[config.mk]
export PLATFORM = ihp-sg13g2
export DESIGN_NAME = mdr_mem_sequencer_flat
export DESIGN_NICKNAME = d
export VERILOG_FILES = /design/src/rtl/mdr_mem_sequencer_pkg.sv /design/src/rtl/mdr_mem_sequencer_if.sv /design/src/rtl/mdr_mem_sequencer_arb.sv /design/src/rtl/mdr_mem_sequencer.sv /design/src/flat_wrapper.sv
export SDC_FILE = /design/constraint.sdc
export NUM_CORES = 1
export LEC_CHECK = 0
export BUFFER_PORTS_ARGS = -buffer_cell sg13g2_buf_4
export CAP_MARGIN = 20
export CORE_AREA = 22 22 85 88
export DETAILED_ROUTE_END_ITERATION = 7
export DIE_AREA = 0 0 107 110
export HOLD_SLACK_MARGIN = 0.08
export PLACE_DENSITY = 0.55
export SYNTH_ARGS = -nofsm -noshare
export SYNTH_HDL_FRONTEND = slang
export SYNTH_SLANG_ARGS = --single-unit
[constraint.sdc]
create_clock -name iClk -period 0.85 [get_ports iClk]
set_clock_uncertainty 0.15 [all_clocks]
set_input_delay 0.085 -clock iClk [delete_from_list [all_inputs] [get_ports iClk]]
set_output_delay 0.085 -clock iClk [all_outputs]
set_load 0.01 [all_outputs]
[src/rtl/mdr_mem_sequencer_pkg.sv]
// Shared definitions for the MDR memory sequencer: state encoding, op encoding,
// MDR direction values and tie-pointer values.
package mdr_mem_sequencer_pkg;

   typedef enum logic [2:0] {
      ST_IDLE    = 3'd0,
      ST_ADDR    = 3'd1,
      ST_RWAIT   = 3'd2,
      ST_RLATCH  = 3'd3,
      ST_RDRIVE  = 3'd4,
      ST_WLOAD   = 3'd5,
      ST_WSTROBE = 3'd6,
      ST_WDONE   = 3'd7
   } seq_state_e;

   typedef enum logic {
      OP_RD = 1'b0,
      OP_WR = 1'b1
   } seq_op_e;

   localparam logic RM_READ   = 1'b0;
   localparam logic RM_WRITE  = 1'b1;

   localparam logic PTR_FETCH = 1'b0;
   localparam logic PTR_EXEC  = 1'b1;

endpackage

[src/rtl/mdr_mem_sequencer_if.sv]
// Request/handshake and MDR/RAM control bundle between the control unit and
// the sequencer.
interface mdr_mem_sequencer_if;

   logic iReqFetch;
   logic iReqExec;
   logic iWrExec;
   logic iUpper;
   logic oGrantExec;
   logic oBusy;
   logic oLmar;
   logic oLmdr;
   logic oRm;
   logic oEnBus;
   logic oEnUN;
   logic oMemWe;
   logic oAckFetch;
   logic oAckExec;

   modport master (
      output iReqFetch, iReqExec, iWrExec, iUpper,
      input  oGrantExec, oBusy, oLmar, oLmdr, oRm, oEnBus, oEnUN, oMemWe,
             oAckFetch, oAckExec
   );

   modport slave (
      input  iReqFetch, iReqExec, iWrExec, iUpper,
      output oGrantExec, oBusy, oLmar, oLmdr, oRm, oEnBus, oEnUN, oMemWe,
             oAckFetch, oAckExec
   );

endinterface

[src/rtl/mdr_mem_sequencer_arb.sv]
// Two-requester arbiter (bit 0 = fetch, bit 1 = exec); ties go to the side the
// pointer names and flip the pointer, single requests leave it alone.
module mdr_mem_sequencer_arb
   import mdr_mem_sequencer_pkg::*;
(
   input  logic       clk,
   input  logic       rst_n,
   input  logic       en,
   input  logic [1:0] req,
   output logic [1:0] grant
);

   logic ptr_q;
   logic ptr_d;

   always_comb begin
      grant = 2'b00;
      ptr_d = ptr_q;
      if (en) begin
         if (req == 2'b11) begin
            grant = (ptr_q == PTR_EXEC) ? 2'b10 : 2'b01;
            ptr_d = ~ptr_q;
         end else begin
            grant = req;
         end
      end
   end

   always_ff @(posedge clk) begin
      if (!rst_n) begin
         ptr_q <= PTR_FETCH;
      end else begin
         ptr_q <= ptr_d;
      end
   end

endmodule

[src/rtl/mdr_mem_sequencer.sv]
// Sequences one RAM transaction at a time through the MAR/MDR, shared between
// the fetch and execute requesters; all control outputs are Moore-decoded.
module mdr_mem_sequencer
   import mdr_mem_sequencer_pkg::*;
#(
   parameter int RD_WAIT  = 1,
   parameter int WR_PULSE = 1,
   parameter int CW       = 3
) (
   input logic                iClk,
   input logic                iRst_n,
   mdr_mem_sequencer_if.slave bus
);

   localparam logic [CW-1:0] RD_LOAD = CW'(RD_WAIT);
   localparam logic [CW-1:0] WR_LOAD = CW'(WR_PULSE);
   localparam logic [CW-1:0] CNT_ONE = CW'(1);

   seq_state_e    state_q, state_d;
   logic [CW-1:0] cnt_q, cnt_d;
   logic          own_exec_q, own_exec_d;
   seq_op_e       op_q, op_d;
   logic          upper_q, upper_d;
   logic          arb_en;
   logic [1:0]    grant;

   assign arb_en = (state_q == ST_IDLE);

   mdr_mem_sequencer_arb u_arb (
      .clk   (iClk),
      .rst_n (iRst_n),
      .en    (arb_en),
      .req   ({bus.iReqExec, bus.iReqFetch}),
      .grant (grant)
   );

   // Op flags are captured only at the grant; fetch is always a lower-byte read.
   always_comb begin
      state_d    = state_q;
      cnt_d      = cnt_q;
      own_exec_d = own_exec_q;
      op_d       = op_q;
      upper_d    = upper_q;
      case (state_q)
         ST_IDLE: begin
            if (grant != 2'b00) begin
               state_d    = ST_ADDR;
               own_exec_d = grant[1];
               op_d       = (grant[1] && bus.iWrExec) ? OP_WR : OP_RD;
               upper_d    = grant[1] && bus.iUpper;
            end
         end
         ST_ADDR: begin
            if (op_q == OP_WR) begin
               state_d = ST_WLOAD;
            end else if (RD_WAIT > 0) begin
               state_d = ST_RWAIT;
               cnt_d   = RD_LOAD;
            end else begin
               state_d = ST_RLATCH;
            end
         end
         ST_RWAIT: begin
            if (cnt_q == CNT_ONE) state_d = ST_RLATCH;
            else                  cnt_d   = cnt_q - CNT_ONE;
         end
         ST_RLATCH:  state_d = ST_RDRIVE;
         ST_RDRIVE:  state_d = ST_IDLE;
         ST_WLOAD: begin
            state_d = ST_WSTROBE;
            cnt_d   = WR_LOAD;
         end
         ST_WSTROBE: begin
            if (cnt_q == CNT_ONE) state_d = ST_WDONE;
            else                  cnt_d   = cnt_q - CNT_ONE;
         end
         ST_WDONE:   state_d = ST_IDLE;
         default:    state_d = ST_IDLE;
      endcase
   end

   always_ff @(posedge iClk) begin
      if (!iRst_n) begin
         state_q    <= ST_IDLE;
         cnt_q      <= '0;
         own_exec_q <= 1'b0;
         op_q       <= OP_RD;
         upper_q    <= 1'b0;
      end else begin
         state_q    <= state_d;
         cnt_q      <= cnt_d;
         own_exec_q <= own_exec_d;
         op_q       <= op_d;
         upper_q    <= upper_d;
      end
   end

   always_comb begin
      bus.oBusy      = (state_q != ST_IDLE);
      bus.oGrantExec = (state_q != ST_IDLE) && own_exec_q;
      bus.oLmar      = 1'b0;
      bus.oLmdr      = 1'b0;
      bus.oRm        = RM_READ;
      bus.oEnBus     = 1'b0;
      bus.oEnUN      = 1'b0;
      bus.oMemWe     = 1'b0;
      bus.oAckFetch  = 1'b0;
      bus.oAckExec   = 1'b0;
      case (state_q)
         ST_ADDR:    bus.oLmar = 1'b1;
         ST_RLATCH:  bus.oLmdr = 1'b1;
         ST_RDRIVE: begin
            bus.oEnBus    = ~upper_q;
            bus.oEnUN     = upper_q;
            bus.oAckFetch = ~own_exec_q;
            bus.oAckExec  = own_exec_q;
         end
         ST_WLOAD: begin
            bus.oLmdr = 1'b1;
            bus.oRm   = RM_WRITE;
         end
         ST_WSTROBE: begin
            bus.oRm    = RM_WRITE;
            bus.oMemWe = 1'b1;
         end
         ST_WDONE: begin
            bus.oRm       = RM_WRITE;
            bus.oAckFetch = ~own_exec_q;
            bus.oAckExec  = own_exec_q;
         end
         default: ;
      endcase
   end

endmodule

[src/flat_wrapper.sv]
// flat-port wrapper written by rule: the top's interface ports become plain ports
module mdr_mem_sequencer_flat import mdr_mem_sequencer_pkg::*;
#(
   parameter int RD_WAIT  = 1,
   parameter int WR_PULSE = 1,
   parameter int CW       = 3
)
  (iClk, iRst_n, bus_iReqFetch, bus_iReqExec, bus_iWrExec, bus_iUpper, bus_oGrantExec, bus_oBusy, bus_oLmar, bus_oLmdr, bus_oRm, bus_oEnBus, bus_oEnUN, bus_oMemWe, bus_oAckFetch, bus_oAckExec);
  mdr_mem_sequencer_if bus_i ();
  input logic iClk;
  input logic iRst_n;
  input wire logic [$bits(bus_i.iReqFetch)-1:0] bus_iReqFetch;
  input wire logic [$bits(bus_i.iReqExec)-1:0] bus_iReqExec;
  input wire logic [$bits(bus_i.iWrExec)-1:0] bus_iWrExec;
  input wire logic [$bits(bus_i.iUpper)-1:0] bus_iUpper;
  output wire logic [$bits(bus_i.oGrantExec)-1:0] bus_oGrantExec;
  output wire logic [$bits(bus_i.oBusy)-1:0] bus_oBusy;
  output wire logic [$bits(bus_i.oLmar)-1:0] bus_oLmar;
  output wire logic [$bits(bus_i.oLmdr)-1:0] bus_oLmdr;
  output wire logic [$bits(bus_i.oRm)-1:0] bus_oRm;
  output wire logic [$bits(bus_i.oEnBus)-1:0] bus_oEnBus;
  output wire logic [$bits(bus_i.oEnUN)-1:0] bus_oEnUN;
  output wire logic [$bits(bus_i.oMemWe)-1:0] bus_oMemWe;
  output wire logic [$bits(bus_i.oAckFetch)-1:0] bus_oAckFetch;
  output wire logic [$bits(bus_i.oAckExec)-1:0] bus_oAckExec;
  assign bus_i.iReqFetch = bus_iReqFetch;
  assign bus_i.iReqExec = bus_iReqExec;
  assign bus_i.iWrExec = bus_iWrExec;
  assign bus_i.iUpper = bus_iUpper;
  assign bus_oGrantExec = bus_i.oGrantExec;
  assign bus_oBusy = bus_i.oBusy;
  assign bus_oLmar = bus_i.oLmar;
  assign bus_oLmdr = bus_i.oLmdr;
  assign bus_oRm = bus_i.oRm;
  assign bus_oEnBus = bus_i.oEnBus;
  assign bus_oEnUN = bus_i.oEnUN;
  assign bus_oMemWe = bus_i.oMemWe;
  assign bus_oAckFetch = bus_i.oAckFetch;
  assign bus_oAckExec = bus_i.oAckExec;
  mdr_mem_sequencer #(.RD_WAIT(RD_WAIT), .WR_PULSE(WR_PULSE), .CW(CW)) u_core (.iClk(iClk), .iRst_n(iRst_n), .bus(bus_i));
endmodule
==> flow_summary.ini, run 1 <==
[status]
status = finished, violations left
violations = negative hold slack, negative setup slack

[yosys]
yosysTopAreaCell = dfrbpq_1
postSynthAreaPerCell_um2 = 14.9
ys_seq_area_share_pct = 41.6
synth-main-ff-cell = dfrbpq_1
synth_common_cells = nor2_1, o21ai_1, dfrbpq_1
synth_area_leaders = dfrbpq_1, o21ai_1, nor2_1
yosysWarnings = 1
synth_cells = 79
synthDistinctLibCells = 25
synth_top_area_share_pct = 41.6
ys_ff_latch = 10
netlist_area_um2 = 1180

[sta]
setup_viol = 20
relSlewSlack_pct = 92.3
finalWorstSetupSlack_ns = -0.211
drv_fanout = 0
tightestPinTransition_ns = 0.194
rsz0062_at_grt = yes
fin_crit_sh_pct = 125
slew_violations = 0
final-hold-violation-count = 3
timing.hold.ws_ns = -0.00603
timing.fmax_ghz = 0.943
fin_crit_ns = 1.06

[detailed_routing]
vias = 735
firstDrtPassIters = 4
wl_per_cell_um = 20.1
drtIter0Drc = 67
ant_nets = 0
drt-total-wl_um = 2790
drcViolationCount = 0
via_per_inst = 5.29

[power_and_ir_drop]
clock_power_share_pct = 13.2
cellPowerDensity_nw_per_um2 = 749
irDropWorstVdd_mv = 5.81
power.net_switching_w = 0.000352
p_leak_nw = 148
sw_frac_of_total_pct = 24.9
seqPwrFrac_pct = 52.7
pwr-share-comb_pct = 34.1
internal_power_w = 0.00106

[global_routing]
grt_pass1_vias = 695
antenna_found_initial = 0
grt_pass1_wl_um = 4270
grt_usage_pct = 3.39
overflow = 0
grt_max_degree = 9

[finish]
drive_gt1_share_pct = 35.3
area_growth_pct = 60.1
nets = 146
antenna_cells = 0
fill_cells = 248
final_core_utilization_pct = 46.7

[floorplan]
tap_cells = 0
die_w_um = 107
die_y_um = 110
ios = 16
die-area_um2 = 11800
rows = 17
start_util_pct = 29.1
fp.coreArea_um2 = 4040

[clocking]
cts-root-buf = buf_2
clock_latency_ns = 0.16
cts.sinks = 10
cts_tree = done
cts_buffers = 3
clock_path_buffers = 2
clk_pin_slew_worst_paths_ns = 0.06
h-tree-depth = 1

[critical_path]
worstSetupEndpointType = output port
cp_max_fo = 3
r2r_slack_ns = -0.21
critPathLaunchType = register
worstSetupPathType = reg2out
worst_ep_required_time_ns = 0.61
r2r-end = u_core.cnt_q[0]$_SDFFE_PN0P_
arrival_ns = 0.83
reg2regPathDepth = 5
r2r-start = u_core.state_q[0]$_SDFFE_PN0P_

[run]
maxCapViolations = 0

[hold_path]
min-delay-start = bus_iReqExec
whs_path_depth = 3
hp-class = in2reg
hold_end = u_core.own_exec_q$_SDFFE_PN0P_

[placement]
pre_cts_ws_ns = -0.134
gp_congestion = 0.476
io_buffers = 15
place_hpwl_um = 1910
-- registers in the layout, summed over array words and instances, names as in the netlist --
register / cells
u_core.cnt_q: 3
u_core.op_q: 1
u_core.own_exec_q: 1
u_core.state_q: 3
u_core.u_arb.ptr_q: 1
u_core.upper_q: 1
-- power by group through the flow --
| stage | Sequential [W] | Clock (W) | Combinational [W] |
|---|---|---|---|
| floorplan | 0.000743 | 0 | 0.000241 |
| global placement | 0.000752 | 0 | 0.000340 |
| detailed placement | 0.000753 | 0 | 0.000342 |
| CTS | 0.000741 | 0.000199 | 0.000423 |
| global route | 0.000748 | 0.000219 | 0.000525 |
| finish | 0.000744 | 0.000187 | 0.000481 |
-- worst max path at each step --
stage / from / endpoint / slack, ns / cells past startpoint
6_report: u_core.state_q[2]$_SDFFE_PN0P_ / bus_oLmdr / -0.21 / 5
5_1_grt: u_core.state_q[0]$_SDFFE_PN0P_ / u_core.cnt_q[0]$_SDFFE_PN0P_ / -0.27 / 5
4_1_cts: u_core.state_q[2]$_SDFFE_PN0P_ / bus_oLmdr / -0.20 / 5
3_5_place_dp: u_core.state_q[0]$_SDFFE_PN0P_ / u_core.op_q$_SDFFE_PN0P_ / -0.13 / 3
3_3_place_gp: u_core.state_q[2]$_SDFFE_PN0P_ / bus_oEnBus / -0.11 / 4
2_1_floorplan: u_core.state_q[2]$_SDFFE_PN0P_ / u_core.own_exec_q$_SDFFE_PN0P_ / -0.08 / 5
-- per-layer routing --
| metal | global-route usage [%] | wire length, um | vias up |
|---|---|---|---|
| Metal2 | 9.40 | 1570 | 320 |
| Metal4 | 0.123 | 141 | 0 |
| Metal3 | 4.59 | 1080 | 30 |
| Metal1 | - | - | 385 |
| Metal5 | 0 | 0 | - |
-- critical path: stages, from the launching register on --
cell      delay, ns
dfrbpq_2       0.22
buf_8          0.08
buf_8          0.06
xor2_1         0.10
and2_1         0.11
buf_8          0.08
-- final cells by class --
type                            instances  area (um2)  area share (%)
Timing Repair Buffer                   51         622            33.0
Inverter                                7        41.7            2.21
Clock buffer                            4        34.5            1.83
Tie cell                               10        72.6            3.85
Sequential cell                        10         495            26.3
Multi-Input combinational cell         57         619            32.8
-- stage by stage --
stage / power [W] / TNS [ns] / hold slack [ns] / area, um2 / cells
after floorplan: 0.000983 / -0.359 / 0.0453 / 1260 / 88
after global placement: 0.00109 / -1.20 / 0.116 / 1530 / 118
after detailed placement: 0.00109 / -1.47 / 0.118 / 1530 / 118
after CTS: 0.00136 / -2.73 / -0.0567 / 1780 / 136
after global routing: 0.00149 / -4.32 / -0.0185 / 1890 / 139
final: 0.00141 / -3.14 / -0.00603 / 1890 / 139
-- cells in the final DEF (no fill, tap or decap), types with 6 or more instances in the layout --
| cell | count |
|---|---|
| tiehi | 10 |
| buf_1 | 21 |
| nor2_1 | 6 |
| buf_2 | 11 |
| and2_1 | 7 |
| buf_8 | 7 |
| dfrbpq_1 | 7 |
| buf_4 | 12 |
| o21ai_1 | 11 |
-- kinds of logic (layout without fill, tap and decap cells) --
logic type,Yosys count,count (layout),synth area share (%)
multiplexers,1,1,1.54
AO/OA/AOI/OAI,17,17,14.2
flip-flops,10,10,41.6
AND/OR/NAND/NOR,38,38,31.1
buffers and inverters,11,62,9.71
XOR/XNOR,1,1,1.23
other,1,10,0.616
-- what timing repair did --
action / CTS / global route
gates resized for setup: 18 / 12
pin swaps: 9 / 3
setup buffers: 12 / 1
hold endpoints to repair: 10 / 10
hold buffers: 2 / 2
setup endpoints to repair: 20 / 20
No activity file was read; power rests on OpenSTA's default activity.
==> run 2: changes to the inputs <==
SYNTH_HIERARCHICAL = 1   (was not set)
==> run 2 against run 1 <==
Compared with the run above:
- the run still ends with negative hold slack, negative setup slack unresolved
- clock power is essentially flat
- clock-buffer cell count unchanged
- setup slack worse by 0.028 ns
- sequential cell count did not move
- synthesized area grew 0.15%
- sequential share of layout area decreased by 2.2 points
- die area unchanged
- via count is 0.95% lower
- register-to-register slack worse by 0.03 ns
- critical path type unchanged
- critical endpoint is now bus_oGrantExec
- largest power group is now combinational cells
==> flow_summary.ini, run 2 <==
[status]
status = finished, violations left
violations = negative hold slack, negative setup slack

[sta]
setup_viol = 20
tightestPinTransition_ns = 0.155
finalWorstSetupSlack_ns = -0.239
fin_crit_sh_pct = 128
final-hold-violation-count = 4
relSlewSlack_pct = 93.8
slew_violations = 0
timing.hold.ws_ns = -0.0190
rsz0062_at_grt = yes
fin_crit_ns = 1.09
drv_fanout = 0
timing.fmax_ghz = 0.918

[yosys]
synth_cells = 82
yosysWarnings = 5
yosysTopAreaCell = dfrbpq_1
synthDistinctLibCells = 28
synth_area_leaders = dfrbpq_1, o21ai_1, a21oi_1
ys_ff_latch = 10
postSynthAreaPerCell_um2 = 14.4
synth_top_area_share_pct = 41.5
synth_common_cells = dfrbpq_1, o21ai_1, a21oi_1
ys_seq_area_share_pct = 41.5
netlist_area_um2 = 1180
synth-main-ff-cell = dfrbpq_1

[global_routing]
grt_pass1_vias = 702
antenna_found_initial = 0
grt_max_degree = 9
overflow = 0
grt_usage_pct = 3.23
grt_pass1_wl_um = 4130

[detailed_routing]
vias = 728
routed-wl-metal4_um = 26
drcViolationCount = 0
wl_metal2_um = 1550
ant_nets = 0
wl_per_cell_um = 19.0
drt-total-wl_um = 2700
firstDrtPassIters = 4
via_per_inst = 5.13
drtIter0Drc = 28
dr_wl_metal3_um = 1130

[floorplan]
start_util_pct = 29.2
die-area_um2 = 11800
die_y_um = 110
ios = 16
fp.coreArea_um2 = 4040
die_w_um = 107
tap_cells = 0
rows = 17

[placement]
io_buffers = 15
gp_congestion = 0.496
place_hpwl_um = 1900
pre_cts_ws_ns = -0.194

[finish]
area_growth_pct = 74.5
drive_gt1_share_pct = 38.7
regArea_um2 = 495
multiInputGateArea_um2 = 682
final_common_cell = buf_1
antenna_cells = 0
fill_cells = 237
most-common-layout-cells = buf_1, buf_8, buf_4, o21ai_1, tiehi
top_regs = u_core/cnt_q x3, u_core/state_q x3
nets = 149

[critical_path]
cpMaxStageDelayCell = dfrbpq_2
timing.critical_path.buf_inv = 3
worstSetupPathType = reg2out
worstSetupEndpointType = output port
critPathMaxStageDelay_ns = 0.21
critPathLaunchType = register
cp_max_fo = 4
worst_ep_required_time_ns = 0.61
arrival_ns = 0.85
path_depth = 5
crit_family = buffers and inverters
reg2regPathDepth = 5
crit_chain = nor3_2, buf_2, inv_4, and2_1, buf_4

[clocking]
clk_pin_slew_worst_paths_ns = 0.06
clock_latency_ns = 0.16
clock_path_buffers = 2
h-tree-depth = 1
cts_buffers = 3
cts_tree = done
cts-root-buf = buf_2
cts_hold_buf = 2
cts.sinks = 10

[power_and_ir_drop]
clock_power_share_pct = 7.6
seqPwrFrac_pct = 36.2
internal_power_w = 0.00169
irDropWorstVdd_mv = 8.05
cellPowerDensity_nw_per_um2 = 1180
pwr-share-comb_pct = 56.1
power.net_switching_w = 0.000731
power_w = 0.00242
p_leak_nw = 142
sw_frac_of_total_pct = 30.2

[hold_path]
whs_path_depth = 3
hp-class = in2reg

[run]
maxCapViolations = 0
-- run 2: cell types whose count changed after synthesis, moves of 2 or more --
cell	change
nor2_1	-5
nor2b_1	+3
a21oi_1	+5
a221oi_1	-2
nand2_1	+4
and4_2	-2
inv_1	-4
-- run 2: path summary, 6_finish.rpt --
check / start / to / slack [ns]
setup reg to reg: u_core/state_q[2]$_SDFFE_PN0P_ / u_core/u_arb/ptr_q$_SDFFE_PN0P_ / -0.24
hold / removal: iRst_n / u_core/own_exec_q$_SDFFE_PN0P_ / -0.02
setup / recovery: u_core/state_q[2]$_SDFFE_PN0P_ / bus_oGrantExec / -0.24
hold reg to reg: u_core/upper_q$_SDFFE_PN0P_ / u_core/upper_q$_SDFFE_PN0P_ / 0.19
-- run 2: cell families after synthesis --
kind of cell / Yosys count / synth area share [%]
buf+inv: 8 / 6.62
compound gates: 18 / 13.8
xor+xnor: 1 / 1.23
other cells: 2 / 1.23
flops: 10 / 41.5
mux: 1 / 1.54
simple gates: 42 / 34.0
-- run 2: final cells by class --
type | count | area share, %
Clock buffer | 4 | 1.68
Inverter | 4 | 1.94
Multi-Input combinational cell | 62 | 33.2
Sequential cell | 10 | 24.1
Tie cell | 10 | 3.53
Timing Repair Buffer | 52 | 35.6
-- run 2: per-layer routing --
| metal | up-vias | GRT usage, % | part of all wire (%) |
|---|---|---|---|
| Metal5 | - | 0 | 0 |
| Metal3 | 11 | 4.39 | 42 |
| Metal2 | 321 | 9.07 | 57 |
| Metal4 | 0 | 0 | 0.96 |
| Metal1 | 396 | - | - |
-- run 2: metrics by stage --
step           utilization [%]  instances  TNS (ns)  cell area (um2)
2_1_floorplan                -         90     -1.03             1260
3_3_place_gp              39.6        121     -1.80             1600
4_1_cts                   47.4        138     -3.30             1910
3_5_place_dp              39.6        121     -2.09             1600
5_1_grt                   50.9        142     -4.51             2060
6_report                  50.9        142     -3.59             2060
-- run 2: power by group through the flow --
stage                     clock network (W)  registers, W  logic (W)
after floorplan                           0      0.000877   0.000525
after global placement                    0      0.000875   0.000815
after detailed placement                  0      0.000876   0.000831
after CTS                          0.000190      0.000878    0.00118
after global routing               0.000205      0.000887    0.00146
final                              0.000184      0.000878    0.00136
-- run 2: timing repair --
action	in CTS	in global routing
hold endpoints to repair	10	9
resized for setup	26	18
pin swaps	7	12
endpoints found under the setup margin	20	20
setup buffers	12	6
-- run 2: worst reg2reg max path: stages, from the launching register on --
cell and delay, ns:
dfrbpq_2 0.21, nor3_2 0.16, buf_2 0.15, buf_8 0.08, nand3_1 0.08, mux2_1 0.14
==> run 3: changes to the inputs <==
CORE_AREA = 18 18 81 84   (was 22 22 85 88)
DIE_AREA = 0 0 99 102   (was 0 0 107 110)
==> run 3 against run 2 <==
Compared with the run above:
- final cell count unchanged
- critical endpoint is now u_core/state_q[0]$_SDFFE_PN0P_
- the run still ends with negative hold slack, negative setup slack unresolved
- clock power down 4%
- maximum frequency down 3.2%
- sequential cell count unchanged
- sequential share of layout area up 0.34 points
- core utilization down 0.33 points
- register-to-register slack worse by 0.04 ns
- largest cell class unchanged
- die area down 14%
- clock-buffer cell count unchanged
==> flow_summary.ini, run 3 (synthesis results as in run 2) <==
[placement]
placed_area_um2 = 1600
place_hpwl_um = 1850
gp_congestion = 0.494
io_buffers = 15

[sta]
relSlewSlack_pct = 93.8
slew_violations = 0
fin_crit_ns = 1.13
rsz0062_at_grt = yes
timing.fmax_ghz = 0.889
finalWorstSetupSlack_ns = -0.275
drv_fanout = 0
tightestPinTransition_ns = 0.155
timing.hold.ws_ns = -0.0194
fin_crit_sh_pct = 132
setup_viol = 19
final-hold-violation-count = 3

[finish]
final_area_um2 = 2030
nets = 149
fill_cells = 235
most-common-layout-cells = buf_1, buf_4, o21ai_1, tiehi
multiInputGateArea_um2 = 680
top_regs = u_core/cnt_q x3, u_core/state_q x3
area_growth_pct = 72.0
final_core_utilization_pct = 50.6
antenna_cells = 0
final_common_cell = buf_1
drive_gt1_share_pct = 39.4
regArea_um2 = 495

[critical_path]
cpMaxStageDelayCell = dfrbpq_2
arrival_ns = 0.98
path_depth = 6
crit_family = simple AND/OR/NAND/NOR gates
worstSetupEndpointType = register
critPathLaunchType = register
crit_chain = nor3_2, nand2_2, a21oi_2, nor2_2, and2_2, nor4_2
timing.critical_path.buf_inv = 0
critPathMaxStageDelay_ns = 0.20
cp_max_fo = 3
r2r_slack_ns = -0.28
reg2regPathDepth = 6
worstSetupPathType = reg2reg
worst_ep_required_time_ns = 0.71

[power_and_ir_drop]
pwr-share-comb_pct = 56.8
clock_power_share_pct = 7.2
internal_power_w = 0.00171
cellPowerDensity_nw_per_um2 = 1200
seqPwrFrac_pct = 35.9
sw_frac_of_total_pct = 29.9
irDropWorstVdd_mv = 12.7
p_leak_nw = 141
power.net_switching_w = 0.000729

[detailed_routing]
ant_nets = 0
wl_per_cell_um = 18.4
drcViolationCount = 0
firstDrtPassIters = 4
via_per_inst = 5.20
vias = 738
drt-total-wl_um = 2610
drtIter0Drc = 51

[global_routing]
overflow = 0
grt_usage_pct = 3.82
antenna_found_initial = 0
grt_pass1_wl_um = 4340
grt_pass1_vias = 737
grt_max_degree = 9

[clocking]
h-tree-depth = 1
clk_pin_slew_worst_paths_ns = 0.05
cts.sinks = 10
cts-root-buf = buf_2
cts_tree = done
cts_buffers = 3
clock_path_buffers = 2
clock_latency_ns = 0.16
cts_hold_buf = 2

[floorplan]
die_w_um = 99
die-area_um2 = 10100
start_util_pct = 29.4
die_y_um = 102
ios = 16
rows = 17
tap_cells = 0
fp.coreArea_um2 = 4010

[status]
status = finished, violations left
violations = negative hold slack, negative setup slack

[hold_path]
hp-class = in2reg
whs_path_depth = 3

[run]
maxCapViolations = 0
[run 3: cell types whose count changed in the layout (fill, tap and decap cells not counted), moves of 2 or more]
cell,before,now
buf_4,11,14
buf_8,13,8
a21oi_1,3,5
a21oi_2,5,3
[run 3: cell type report]
type | count | share of cell area (%)
repair buffers | 52 | 35.2
flip-flops and latches | 10 | 24.4
multi-input cells | 62 | 33.5
clock buffers | 4 | 1.70
inverters | 4 | 1.61
tie cells | 10 | 3.58
[run 3: routing by layer]
metal / track usage [%] / up-vias / wire [um]
Metal3: 5.91 / 35 / 1030
Metal4: 0 / 0 / 99
Metal5: 0 / - / 0
Metal2: 9.73 / 304 / 1480
Metal1: - / 399 / -
[run 3: power by group through the flow]
stage,registers (W),logic [W],clock network [W]
global placement,0.000875,0.000810,0
global route,0.000888,0.00151,0.000207
detailed placement,0.000876,0.000825,0
floorplan,0.000877,0.000525,0
CTS,0.000878,0.00111,0.000186
finish,0.000878,0.00139,0.000177
[run 3: through the flow]
step	setup slack, ns	setup TNS [ns]	cells	power [W]	hold slack (ns)
2_1_floorplan	-0.307	-1.03	90	0.00140	0.0321
3_3_place_gp	-0.213	-1.77	125	0.00169	0.113
3_5_place_dp	-0.246	-1.93	125	0.00170	0.116
4_1_cts	-0.237	-3.22	138	0.00218	-0.0229
5_1_grt	-0.352	-4.79	142	0.00261	-0.0220
6_report	-0.275	-3.58	142	0.00244	-0.0194
[run 3: what timing repair did]
action	4_1_cts	5_1_grt
pin swaps	9	13
setup endpoints to repair	20	20
resized for setup	24	22
hold endpoints to repair	10	7
setup buffers	10	8
[run 3: tightest hold or removal path: stages]
cell	delay, ns
buf_4	0.08
nand2_1	0.04
o21ai_1	0.05
[run 3: worst paths after layout]
check	from	endpoint
max reg2reg	u_core/state_q[0]$_SDFFE_PN0P_	u_core/state_q[0]$_SDFFE_PN0P_
max	u_core/state_q[0]$_SDFFE_PN0P_	u_core/state_q[0]$_SDFFE_PN0P_
min reg2reg	u_core/upper_q$_SDFFE_PN0P_	u_core/upper_q$_SDFFE_PN0P_
min	iRst_n	u_core/own_exec_q$_SDFFE_PN0P_
